`config.mk`:
```
export PLATFORM = asap7
export DESIGN_NAME = fetch_unit
export DESIGN_NICKNAME = d
export VERILOG_FILES = /design/src/rtl/fetch_unit.sv
export SDC_FILE = /design/constraint.sdc
export NUM_CORES = 1
export LEC_CHECK = 0
export BUFFER_PORTS_ARGS = -buffer_cell BUFx2_ASAP7_75t_R
export CORE_ASPECT_RATIO = 1.75
export CORE_MARGIN = 2
export CORE_UTILIZATION = 50
export CORNER = TC
export DETAILED_ROUTE_END_ITERATION = 8
export PLACE_DENSITY_LB_ADDON = 0.25
export SYNTH_ARGS = -nofsm -noshare
export SYNTH_HDL_FRONTEND = slang
export SYNTH_SLANG_ARGS = --single-unit
```
`constraint.sdc`:
```
# times in ps, capacitances in fF
create_clock -name clk -period 350 [get_ports clk]
set_clock_uncertainty 10 [all_clocks]
set_input_delay 35 -clock clk [delete_from_list [all_inputs] [get_ports clk]]
set_output_delay 35 -clock clk [all_outputs]
set_load 1 [all_outputs]
```
`src/rtl/fetch_unit.sv`:
```
// Instruction fetch stage: PC, in-order imem requests, fetch queue toward decode, EX redirects.
// Optional FETCH_BYPASS_EN: a response arriving while the queue is empty is presented to decode the same cycle.
module fetch_unit #(
    parameter logic [31:0] RESET_PC = 32'h0000_0000,
    parameter int          FQ_DEPTH = 4
) (
    input  logic        clk,
    input  logic        rst,
    output logic        imem_req_valid,
    input  logic        imem_req_ready,
    output logic [31:0] imem_req_addr,
    input  logic        imem_resp_valid,
    input  logic [31:0] imem_resp_data,
    input  logic        redirect_valid,
    input  logic [31:0] redirect_pc,
    output logic        id_valid,
    input  logic        id_ready,
    output logic [31:0] id_instr,
    output logic [31:0] id_pc,
    output logic [31:0] id_pc_plus4
);

    localparam int PW = $clog2(FQ_DEPTH);
    localparam int CW = $clog2(FQ_DEPTH + 1);
    localparam logic [CW:0] DEPTH_LIM = (CW + 1)'(FQ_DEPTH);

    logic [31:0]   pc;
    logic [31:0]   resp_pc;
    logic [31:0]   q_instr [FQ_DEPTH];
    logic [31:0]   q_pc    [FQ_DEPTH];
    logic [PW-1:0] head;
    logic [PW-1:0] tail;
    logic [CW-1:0] count;
    logic [CW-1:0] outstanding;
    logic [CW-1:0] drop;
    logic [CW:0]   credit_used;
    logic [31:0]   redirect_target;
    logic          req_fire;
    logic          resp_keep;
    logic          bypass_hit;
    logic          q_valid;
    logic          enq;
    logic          deq;
    logic          unused_low_bits;

    assign redirect_target = {redirect_pc[31:2], 2'b00};
    assign unused_low_bits = ^redirect_pc[1:0];

    // Credits come from registered counts only, so id_ready never reaches the request path.
    assign credit_used    = {1'b0, count} + {1'b0, outstanding};
    assign imem_req_valid = !rst && !redirect_valid && (credit_used < DEPTH_LIM);
    assign imem_req_addr  = pc;
    assign req_fire       = imem_req_valid && imem_req_ready;

    assign q_valid   = (count != '0);
    assign resp_keep = imem_resp_valid && (drop == '0) && !redirect_valid;

`ifdef FETCH_BYPASS_EN
    assign bypass_hit = imem_resp_valid && (drop == '0) && !q_valid;
`else
    assign bypass_hit = 1'b0;
`endif

    assign id_valid = q_valid || bypass_hit;
    assign deq      = q_valid && id_ready;
    assign enq      = resp_keep && !(bypass_hit && id_ready);

    always_comb begin
        id_instr = '0;
        id_pc    = '0;
        if (q_valid) begin
            id_instr = q_instr[head];
            id_pc    = q_pc[head];
        end else if (bypass_hit) begin
            id_instr = imem_resp_data;
            id_pc    = resp_pc;
        end
    end

    assign id_pc_plus4 = id_valid ? (id_pc + 32'd4) : '0;

    // resp_pc tracks the address of the next non-dropped response; kept responses are consecutive from the last redirect.
    always_ff @(posedge clk) begin
        if (rst) begin
            pc          <= RESET_PC;
            resp_pc     <= RESET_PC;
            head        <= '0;
            tail        <= '0;
            count       <= '0;
            outstanding <= '0;
            drop        <= '0;
        end else begin
            outstanding <= outstanding + CW'(req_fire) - CW'(imem_resp_valid);
            if (redirect_valid) begin
                pc      <= redirect_target;
                resp_pc <= redirect_target;
                head    <= '0;
                tail    <= '0;
                count   <= '0;
                drop    <= outstanding - CW'(imem_resp_valid);
            end else begin
                if (req_fire) begin
                    pc <= pc + 32'd4;
                end
                if (imem_resp_valid) begin
                    if (drop != '0) begin
                        drop <= drop - CW'(1);
                    end else begin
                        resp_pc <= resp_pc + 32'd4;
                    end
                end
                if (enq) begin
                    tail <= tail + PW'(1);
                end
                if (deq) begin
                    head <= head + PW'(1);
                end
                count <= count + CW'(enq) - CW'(deq);
            end
        end
    end

    always_ff @(posedge clk) begin
        if (!rst && enq) begin
            q_instr[tail] <= imem_resp_data;
            q_pc[tail]    <= resp_pc;
        end
    end

endmodule
```
==> metrics list, run 1 <==
* Result of the run: complete, but fails checks
- Violated checks: negative setup slack
* Effective utilization at floorplan: 50.63%
* Startpoint type of the worst setup path: flop
- Area share of the leading cell type in the synthesized netlist: 38.23%
* Origin of the critical flop-to-flop path: imem_req_addr[2]
- The die is 20.78 um wide.
- Combinational logic is responsible for 29.6% of the overall power.
* DR pass1 iterations: 4
- Parity-gate share of the synthesized area counting xor and xnor cells: 2.947%
- Pin count of the biggest net entering global routing: 62
- In this design, the stage delay of the slowest critical-path cell is 80 ps.
* Most frequent cell after synthesis: DFFHQNx1_ASAP7_75t_R
- Area of all placed cells without fillers: 303.5 um^2
* Layout filler cell count: 2,446
- Maximum clock frequency: 1969 MHz
- Clock buffer depth: 3
* Number of warnings issued by yosys: 1
* Via count of the first global-routing pass: 17,630
- Final number of setup-violating endpoints: 93
- Worst supply voltage drop on vdd: 0.009697 V
- Startpoint of the tightest hold check path: imem_resp_valid
- The clock network accounts for 24.1% of the total power.
- Counting tap cells, the placed design contains a total of 2,396 instances.
- Post-Place Cell Area: 273.2 um^2
- In this run the worst hold path is classified as input pin to flop.
- Clock tree synthesis found a total of 323 sinks.
* Arrival @ worst endpoint: 463 ps
- After synthesis, the largest family of logic cells by area is compound AO/OA/AOI/OAI gates.
- Iter 0 DRT Violations: 293
- Total overflow reported by the global router: 0
- Registers are responsible for 46.4% of the overall power.
- Of the total power, the share spent switching nets is 28.35%.
* Area Overhead vs Synth: 23.18%
- For this design, the slowest cell found on the critical path is DFFHQNx3_ASAP7_75t_R.
- The number of cells on the worst reg-to-reg path is 7.
- Counting instances in the post-synthesis netlist gives the leading cell types as 323 x DFFHQNx1_ASAP7_75t_R, 200 x NAND2x1_ASAP7_75t_R, 165 x AO21x1_ASAP7_75t_R.
* Reg2Reg Capture Point: imem_req_addr[31]
- In this run the vertical extent of the chip is 33.36 um.
- Cells on Worst Hold Path: 5
- Counting distinct cell types in the post-synthesis netlist gives 42.
- Diode insertion count for antenna repair: 0
- The average instance in the mapped netlist occupies 0.1261 um^2.
* CTS clock-pin slew for the worst setup and hold paths: 20 ps
- The final hold violation count came to 0.
- Count of buffers inserted at the top-level ports: 191
- Final cycle utilization of the critical path: 145.1%
* Worst reg2reg setup slack: -11 ps
* Placeable core area: 486.6 um^2
* Required time reported for the critical path endpoint: 305 ps
- Syn Inst Count: 1,953
* M3 wire length: 3.182 mm
* Cell chosen for the clock root: BUFx8_ASAP7_75t_R
- Clock latency reported for the late side of the worst-skew pair: 91 ps
- Drt wl/cell: 2.245 um
- The tool flagged a number of max-cap violations equal to 0.
- Simple logic cell fraction of the synthesized area: 24.20%
- Async set or reset register ratio after synthesis: 0%
- First-pass GRT wire length: 9.161 mm
- Pwr Density: 10,950 nW/um^2
- Complex-gate fraction of the synthesized area: 26.08%
- Top cell by count, worst path: AND3x1_ASAP7_75t_R
- Number of nets at the end of the flow: 2,501
- Min Clock Period, post-route: 507.8 ps
- Counting the buffers created by CTS gives 18.
* Gp weighted congestion: 0.5494
- In this run the count of I/O pins placed on the die edge is 200.
- In the final layout, the share of cells above drive strength 1 is 48.48%.
- Post-Syn Area: 246.4 um^2
* Wire length on M4: 552 um
- Setup repair after global routing could not meet its margin everywhere.
- Among all flip-flop cells after synthesis, the most frequent one is DFFHQNx1_ASAP7_75t_R.
* Sequential area share after synthesis: 38.23%
- The design draws 3.324 mW.
- The synthesized netlist devotes 0.08285% of its cell area to adder and majority cells.
* Detailed-route via count: 18,790
* Core occupancy in the finished layout: 62.37%
* Final ANT Viol Nets: 0
- For this run, design rule violations remaining after detail routing come to 0.
- HPWL after detailed placement: 4.113 mm
- The detailed router put a total of 2.152 mm of wire on M2.
- Detailed Route WL: 5.966 mm
- Internal: 2.382 mW
- Worst Slack Setup Final: -157.8 ps
- Row generation in the floorplan step produced 108 rows.
- Leakage power total: 322.2 nW
* Switching power summed over all nets: 0.9425 mW
* Average via count per standard cell: 7.070
- The finished layout holds 2,658 standard cells, fillers aside.
- Measured slew at the worst slew-check pin: 189.4 ps
* Worst relative slew slack: 40.80%
- Summed over all instances, the cell type with the most area after synthesis is DFFHQNx1_ASAP7_75t_R.
- Overall global routing resource usage: 9.972%
* Ranking of synthesized cells by area: DFFHQNx1_ASAP7_75t_R 38%, NAND2x1_ASAP7_75t_R 7.1%, AO21x1_ASAP7_75t_R 5.9%, AND2x2_ASAP7_75t_R 5.7%, OA211x2_ASAP7_75t_R 5.7%
- The worst setup path is captured at an output pin.
- The floorplan step defined a die boundary enclosing 693.3 um^2.
- The worst setup path is of the flop to output pin kind.
- Of all nets on the critical path, the largest fanout is 20.
* H-tree lvl count: 1
- Register bit total from synthesis: 323
- The count of final max-slew check failures is 0.
- TritonCTS built the clock tree.
* Hold-critical path endpoint: drop[2]
- Walking the worst path, the cells encountered are BUFx6f, BUFx12f, NAND2x1, OA211x2, AO32x1, BUFx3, AND3x1, AND3x1, AND3x2, OA22x2, BUFx2.
- Adding up every negative setup slack in the final design gives -7084 ps.
layout make-up:
cell class / count / area [um^2] / share of cell area, %
sequential: 323 / 94.23 / 31.05
multi-input combinational: 1298 / 132.6 / 43.69
clock inverter: 7 / 1.691 / 0.5573
timing repair buffer: 622 / 54.94 / 18.10
tap: 216 / 6.299 / 2.076
clock buffer: 25 / 6.240 / 2.056
inverter: 161 / 7.217 / 2.378
tie: 6 / 0.2624 / 0.08648
routing by layer:
metal  GRT usage [%]  vias to the layer above  part of all wire, %
M7                 0                        -                    0
M1                 -                     7480                    -
M4             2.131                       73                  9.3
M6                 0                        0                    0
M3             22.87                      949                   53
M5             1.272                        0                  1.3
M2             21.38                    10290                   36
state kept, by name (all words and copies together) (netlist names), named ones only:
name           count
drop               3
resp_pc           30
count              3
q_pc             120
outstanding        3
q_instr          128
imem_req_addr     30
head               2
tail               2
kinds of logic (layout without fill, tap and decap cells):
group / Yosys count / after routing
and+or+nand+nor: 668 / 668
buffers and inverters: 331 / 815
AOI/OAI and AO/OA: 584 / 584
DFF: 323 / 323
adders and majority gates: 1 / 1
other: 1 / 6
xor gates and xnor gates: 45 / 45
cells in the final DEF, fill, tap and decap left out, drive strengths merged, types with 4 or more instances in the layout:
cell type and instances:
OAI21 12, OR2 25, AO21 165, AO211 18, AND2 161, OA211 120
OR4 25, AND4 10, OR3 40, NOR2 113, AOI21 99, NAND2 200
AO32 16, NOR3 4, XOR2 20, BUF 647, XNOR2 25, OA21 136
DFFHQN 323, AND3 81, TIELO 6, INV 165, OR5 7
critical path: cells and delay by family (launching register included):
kind	cells	cell delay, ps
simple gates	4	110
buf+inv	4	97
compound gates	3	81
flops	1	80
metrics by stage:
stage | setup WS [ps] | hold slack (ps)
2_1_floorplan | -33.33 | 32.30
3_3_place_gp | -69.33 | 42.41
3_5_place_dp | -73.29 | 42.70
4_1_cts | -158.2 | 0.2601
5_1_grt | -171.7 | 0.7777
6_report | -157.8 | 3.011
worst max path at each step:
stage / startpoint / to / slack (ps) / depth (start not counted)
after floorplan: flop / id_pc_plus4[23] / -33 / 11
after global placement: flop / id_pc_plus4[27] / -69 / 11
after detailed placement: flop / id_pc_plus4[27] / -73 / 11
after CTS: flop / id_pc_plus4[23] / -158 / 10
after global routing: flop / id_pc_plus4[23] / -172 / 11
final: flop / id_pc_plus4[27] / -158 / 11
power by group through the flow:
stage	Sequential (mW)	Combinational [mW]	Clock [mW]
after floorplan	1.57	0.686	0
after global placement	1.58	0.887	0
final	1.54	0.983	0.800
after global routing	1.55	1.03	0.834
after CTS	1.54	0.974	0.808
after detailed placement	1.58	0.899	0
repair_timing:
action,CTS,global route
endpoints found under the hold margin,189,2
gates cloned,12,2
setup buffers,12,9
pin swaps,21,20
resized for setup,67,16
hold buffers,197,1
endpoints found under the setup margin,98,132
No activity file was read; power rests on OpenSTA's default activity.
==> run 2, diff against run 1 <==
Settings changed: CTS_BUF_LIST from default to BUFx4_ASAP7_75t_R, REMOVE_ABC_BUFFERS from default to 1.
==> metrics list, run 2 (synthesis results as in run 1) <==
* Overall global routing resource usage: 9.943% (-0.028 points)
- The share of post-route cells with drive strength above 1 is 51.54% (+3.1 points).
- The final setup slack of the worst path came to -161.1 ps (-3.280 ps).
- First-pass GRT wire length: 9.170 mm (about the same)
- The arrival time at the worst endpoint was 466 ps (+3 ps).
- STA classifies the critical path startpoint as a flop.
- Worst relative slew slack: 47.47% (+6.7 points)
* Commonest non-fill, non-tap cells in the layout: 418 x BUFx2_ASAP7_75t_R, 321 x DFFHQNx1_ASAP7_75t_R, 204 x BUFx3_ASAP7_75t_R
* DR pass1 iterations: 4 (unchanged)
- The clock transition at the registers of the reported paths is 19 ps (about the same).
- Violated checks: negative setup slack
* Detailed Route WL: 5.896 mm (-1.2%)
* Number of nets at the end of the flow: 2,597 (+3.8%)
- Total overflow reported by the global router: 0 (unchanged)
- The core footprint is 486.6 um^2 (unchanged).
* RSZ-0062 raised after global routing: true
* Total I/O pin count: 200 (unchanged)
* Result of the run: complete, but fails checks
- The last weighted congestion value of the routability-driven placer is 0.5404 (-1.6%).
- The total DRC errors in the routed layout was 0 (unchanged).
- Top cell by count, worst path: AND3x4_ASAP7_75t_R
- The combined buffer and inverter count along the critical path came to 3 (-1).
- Final cycle utilization of the critical path: 146.0% (+0.94 points)
* Pin count of the biggest net entering global routing: 69 (+11%)
- Number of flip-flops in the largest register: 128 (unchanged)
- The count of antenna-violating nets left after detailed routing is 0 (unchanged).
- Hold Fails Final Rpt: 0 (unchanged)
* HPWL after detailed placement: 4.079 mm (-0.80%)
- Drt wl/cell: 2.122 um (-5.5%)
* Worst reg2reg setup slack: -36 ps (-25 ps)
- Area Overhead vs Synth: 25.61%
- Leaving out fill and tap cells, the most frequent cell in the layout is BUFx2_ASAP7_75t_R.
* Longest individual stage delay on the worst path: 88 ps (+8 ps)
* H-tree lvl count: 2 (+1)
- The maximum vdd ir drop is 0.006132 V (-37%).
- Diode insertion count for antenna repair: 0 (unchanged)
- Final instance count without filler cells: 2,779 (+4.6%)
- The CTS buffer count came to 53 (+35).
- Minimum hold slack: 7.441 ps (+4.430 ps)
- Most flops, register: q_instr
- The highest achievable clock rate is 1956 MHz (-0.64%).
- Registers with the most flip-flops: q_instr: 128 flops, q_pc: 120 flops
* Total Power: 3.357 mW (+0.98%)
* # rows: 108 (unchanged)
- For this design, the slowest cell found on the critical path is DFFHQNx3_ASAP7_75t_R.
- The number of I/O port buffers was 191 (unchanged).
- Area of the die: 693.3 um^2 (unchanged)
- Clock latency reported for the late side of the worst-skew pair: 100 ps (+9 ps)
- In this run the worst hold path is classified as input pin to flop.
* Effective utilization at floorplan: 50.63% (unchanged)
- Detailed-route via count: 19,190 (+2.1%)
- Required time reported for the critical path endpoint: 305 ps (about the same)
- The slew of the pin with the lowest slew margin was 168.1 ps (-21.33 ps).
- Critical path endpoint category: output pin
- The die outline width was 20.78 um (unchanged).
- The critical path in this run is classified as flop to output pin.
- The minimum clock period is 511.1 ps (+3.280 ps).
- Clock tree synthesis selected as its root buffer the cell BUFx4_ASAP7_75t_R.
- Critical path peak fanout: 5 (-75%)
* List of cells traversed by the critical path: BUFx12f, NAND2x1, OA211x2, OA222x2, AND4x2, AND3x4, BUFx6f, AND3x4, OA21x2, BUFx3
- Max Cap Viol: 0 (unchanged)
* Iter 0 DRT Violations: 320 (+9.2%)
- Pwr Density: 10,850 nW/um^2 (-0.98%)
* Clock buffer depth: 3 (unchanged)
- TritonCTS built the clock tree.
- The count of final max-slew check failures was 0 (unchanged).
- Final number of setup-violating endpoints: 95 (+2.2%)
- Average via count per standard cell: 6.907 (-2.3%)
* Leakage power total: 324.0 nW (+0.56%)
* Cell class contributing the biggest share of worst-path delay: simple AND/OR/NAND/NOR gates
- The pre-CTS setup slack was -76.39 ps (-3.101 ps).
- Number of placed cells counting well taps: 2,395 (-0.042%)
* Final TNS setup: -8541 ps (-1457 ps)
- Via count of the first global-routing pass: 18,180 (+3.1%)
- Overall die height: 33.36 um (unchanged)
- Clock sink count: 323 (unchanged)
==> run 2: cell types whose count changed in the layout (fill, tap and decap cells not counted), sizes merged <==
cell,change
INV,+9
CKINVDC,-3
BUF,+115
==> run 2: worst paths after layout <==
kind | from | end | cells after the start
worst max-delay path | flop | id_pc_plus4[29] | 10
worst min-delay path | rst | tail[1] | 5
worst max register to register | imem_req_addr[6] | imem_req_addr[31] | 9
worst min register to register | q_pc[0][11] | q_pc[0][11] | 1
==> run 2: worst min-delay path, cell delays in order <==
cell                delay (ps)
BUFx2_ASAP7_75t_R           13
BUFx2_ASAP7_75t_R           22
NOR2x1_ASAP7_75t_R          15
BUFx6f_ASAP7_75t_R          24
AND3x1_ASAP7_75t_R          19
==> run 2: power breakdown <==
group / leakage (nW) / internal [mW] / switching (mW)
Combinational: 242 / 0.619 / 0.394
Clock: 10.1 / 0.407 / 0.391
Sequential: 72.0 / 1.40 / 0.147
==> run 2: what timing repair did <==
action	4_1_cts	5_1_grt
endpoints found under the setup margin	97	123
cloned	5	1
pin swaps	47	54
hold buffers	265	0
gates resized for setup	111	41
endpoints found under the hold margin	198	0
setup buffers	4	18
==> run 2: stage by stage <==
step | area (um^2) | util (%)
floorplan | 233.0 | -
global placement | 272.6 | 56.03
detailed placement | 272.6 | 56.03
CTS | 305.8 | 62.85
global route | 309.5 | 63.60
finish | 309.5 | 63.60
==> run 2: layout make-up <==
cell class                      instances  area (um^2)
Multi-Input combinational cell       1298        133.9
Fill cell                            2522        177.1
Timing Repair Buffer                  683        58.70
Clock buffer                           79        8.063
Tap cell                              216        6.299
Clock inverter                         13       0.7727
Tie cell                                6       0.2624
Sequential cell                       323        94.23
Inverter                              161        7.246
==> run 2: layer usage <==
metal / wire length (um) / track usage (%) / vias up
M7: 0 / 0 / -
M6: 0 / 0 / 0
M5: 168 / 2.225 / 0
M4: 508 / 2.293 / 158
M3: 3130 / 22.85 / 1006
M2: 2089 / 20.27 / 10330
M1: - / - / 7696
==> run 3, diff against run 2 <==
Settings changed: CORE_UTILIZATION 50 to 39.
==> metrics list, run 3 (synthesis results as in run 1) <==
* M3 wire length: 3.287 mm (+5.0%)
* Area taken by multi-input logic gates: 133.6 um^2 (-0.24%)
* M2 Routed Length: 2.307 mm (+10%)
- The required time of the worst setup path was 305 ps (about the same).
- Final TNS setup: -9485 ps (-943.2 ps)
- Worst path slowest cell: DFFHQNx3_ASAP7_75t_R
- Measured slew at the worst slew-check pin: 234.1 ps (+66.00 ps)
* Average via count per standard cell: 6.762 (-2.1%)
- Number of nets at the end of the flow: 2,618 (+0.81%)
* First-pass GRT wire length: 9.715 mm (+5.9%)
* Count of buffers inserted at the top-level ports: 191 (unchanged)
* Clock sink count: 323 (unchanged)
- Final cycle utilization of the critical path: 148.8% (+2.8 points)
- The signal on the critical path passes through BUFx6f, BUFx4f, NAND2x1, OA211x2, AO32x1, AND3x1, AND3x1, BUFx6f, AND3x4, XOR2x1, BUFx2.
* Result of the run: complete, but fails checks
* Cell chosen for the clock root: BUFx4_ASAP7_75t_R
- The number of iterations in the first detailed-routing pass was 4 (unchanged).
* Worst Slack Setup Final: -170.8 ps (-9.664 ps)
* Pwr Density: 10,920 nW/um^2 (+0.68%)
- The die boundary height was 37.25 um (+12%).
- The largest net degree at the start of global routing came to 81 (+17%).
- q_instr holds more flip-flops than any other register.
- The maximum clock path buffer count is 3 (unchanged).
* Via count of the first global-routing pass: 18,510 (+1.9%)
- Area of the die: 856.7 um^2 (+24%)
- The critical path is of the flop to output pin type.
- Layout filler cell count: 3,186 (+26%)
* Number of buffers added by the clock tree synthesis step: 54 (+1.9%)
- Critical path peak fanout: 8 (+3)
- Number of max-slew violations in the final report: 0 (unchanged)
* Wire length on M4: 474 um (-6.7%)
- The wire length reported by the detailed router was 6.301 mm (+6.9%).
- H-tree lvl count: 2 (unchanged)
* Diode insertion count for antenna repair: 0 (unchanged)
* Arrival @ worst endpoint: 476 ps (+10 ps)
* Iter 0 DRT Violations: 247 (-23%)
- The number of placement rows was 122 (+13%).
* Violated checks: negative setup slack
- The final count of negative-setup-slack endpoints is 94 (-1.1%).
- Setup slack after placement: -70.28 ps (+6.108 ps)
- Leakage power total: 325.1 nW (+0.33%)
- Drt wl/cell: 2.221 um (+4.7%)
- The maximum vdd ir drop came to 0.002744 V (-55%).
* Min Clock Period, post-route: 520.8 ps (+9.664 ps)
- The worst setup path is launched from a flop.
- Hold Fails Final Rpt: 0 (unchanged)
- Total overflow reported by the global router: 0 (unchanged)
- Detailed-route via count: 19,190 (-0.047%)
* Max Cap Viol: 0 (unchanged)
- Setup repair after global routing could not meet its margin everywhere.
- Total Power: 3.406 mW (+1.4%)
- The last weighted congestion value of the routability-driven placer came to 0.5654 (+4.6%).
* DRC violation count after routing: 0 (unchanged)
* Total I/O pin count: 200 (unchanged)
* Final ANT Viol Nets: 0 (unchanged)
- Effective utilization at floorplan: 39.57% (-11 points)
* Overall global routing resource usage: 8.655% (-1.3 points)
- The share of post-route cells with drive strength above 1 was 52.18% (+0.64 points).
- The largest registers in the layout are q_instr: 128 flops, q_pc: 120 flops.
- Number of flip-flops in the largest register: 128 (unchanged)
- Grouping stages by cell kind, the critical path spends the most delay in buffers and inverters.
* CTS clock-pin slew for the worst setup and hold paths: 18 ps (about the same)
* Area Overhead vs Synth: 26.58%
- The number of placed cells counting well taps is 2,446 (+2.1%).
- Longest individual stage delay on the worst path: 85 ps (-3 ps)
- Clock latency reported for the late side of the worst-skew pair: 105 ps (+4 ps)
- In this run the worst hold path is classified as input pin to flop.
* FF+latch area: 94.23 um^2 (unchanged)
- The number of non-filler instances in the completed layout came to 2,837 (+2.1%).
* Worst relative slew slack: 26.84% (-21 points)
* Critical path endpoint category: output pin
* HPWL after detailed placement: 4.559 mm (+12%)
- Placeable core area: 622.6 um^2 (+28%)
- Clock tree from TritonCTS: done
* Buffers and inverters on the worst path: 4 (+1)
- The die outline width was 23.00 um (+11%).
* Commonest non-fill, non-tap cells in the layout: 454 x BUFx2_ASAP7_75t_R, 321 x DFFHQNx1_ASAP7_75t_R, 190 x BUFx3_ASAP7_75t_R
- Maximum clock frequency: 1920 MHz (-1.9%)
* Most common cell after layout, fill and taps aside: BUFx2_ASAP7_75t_R
==> run 3: power breakdown <==
part | switching, mW | leakage [nW] | internal [mW]
sequential | 0.148 | 72.0 | 1.40
combinational | 0.395 | 242 | 0.604
clock | 0.411 | 11.2 | 0.449
total | 0.954 | 325 | 2.45
==> run 3: final timing paths <==
| kind | startpoint | cells past startpoint | to | slack, ps |
|---|---|---|---|---|
| worst max-delay path | flop | 11 | id_pc_plus4[31] | -171 |
| worst min-delay path | redirect_pc[4] | 7 | resp_pc[4] | 12 |
| worst max register to register | imem_req_addr[2] | 8 | imem_req_addr[31] | -22 |
| worst min register to register | q_pc[0][13] | 1 | q_pc[0][13] | 43 |
==> run 3: stage by stage <==
stage | cell area (um^2) | hold WS, ps | utilization (%)
after CTS | 308.1 | 0.05836 | 49.49
after global placement | 276.0 | 44.13 | 44.33
after detailed placement | 276.0 | 43.98 | 44.33
after global routing | 311.8 | 0.1105 | 50.09
after floorplan | 233.0 | 19.71 | -
final | 311.8 | 12.41 | 50.09
==> run 3: per-layer routing <==
metal | vias up | track usage, % | share of wire [%]
M3 | 849 | 19.41 | 52
M5 | 0 | 2.333 | 3.7
M1 | 7748 | - | -
M6 | 0 | 0 | 0
M7 | - | 0 | 0
M4 | 190 | 2.284 | 7.5
M2 | 10400 | 17.60 | 37
==> run 3: layout make-up <==
cell class	count	share of cell area, %
clock buffers	87	2.847
multi-input cells	1298	42.83
well taps	244	2.282
inverters	161	2.324
repair buffers	703	19.12
clock inverters	15	0.2899
flip-flops and latches	323	30.22
tie cells	6	0.08416
==> run 3: worst min-delay path, delay by kind of cell <==
family                 cells  cell delay (ps)
AO/OA/AOI/OAI              1               17
buffers and inverters      4               69
AND/OR/NAND/NOR            2               18
==> run 3: what timing repair did <==
item,in CTS,in global routing
resized for setup,43,58
setup buffers,8,4
pin swaps,56,8
hold endpoints to repair,200,15
cloned,4,0
setup endpoints to repair,97,113
hold buffers,264,9
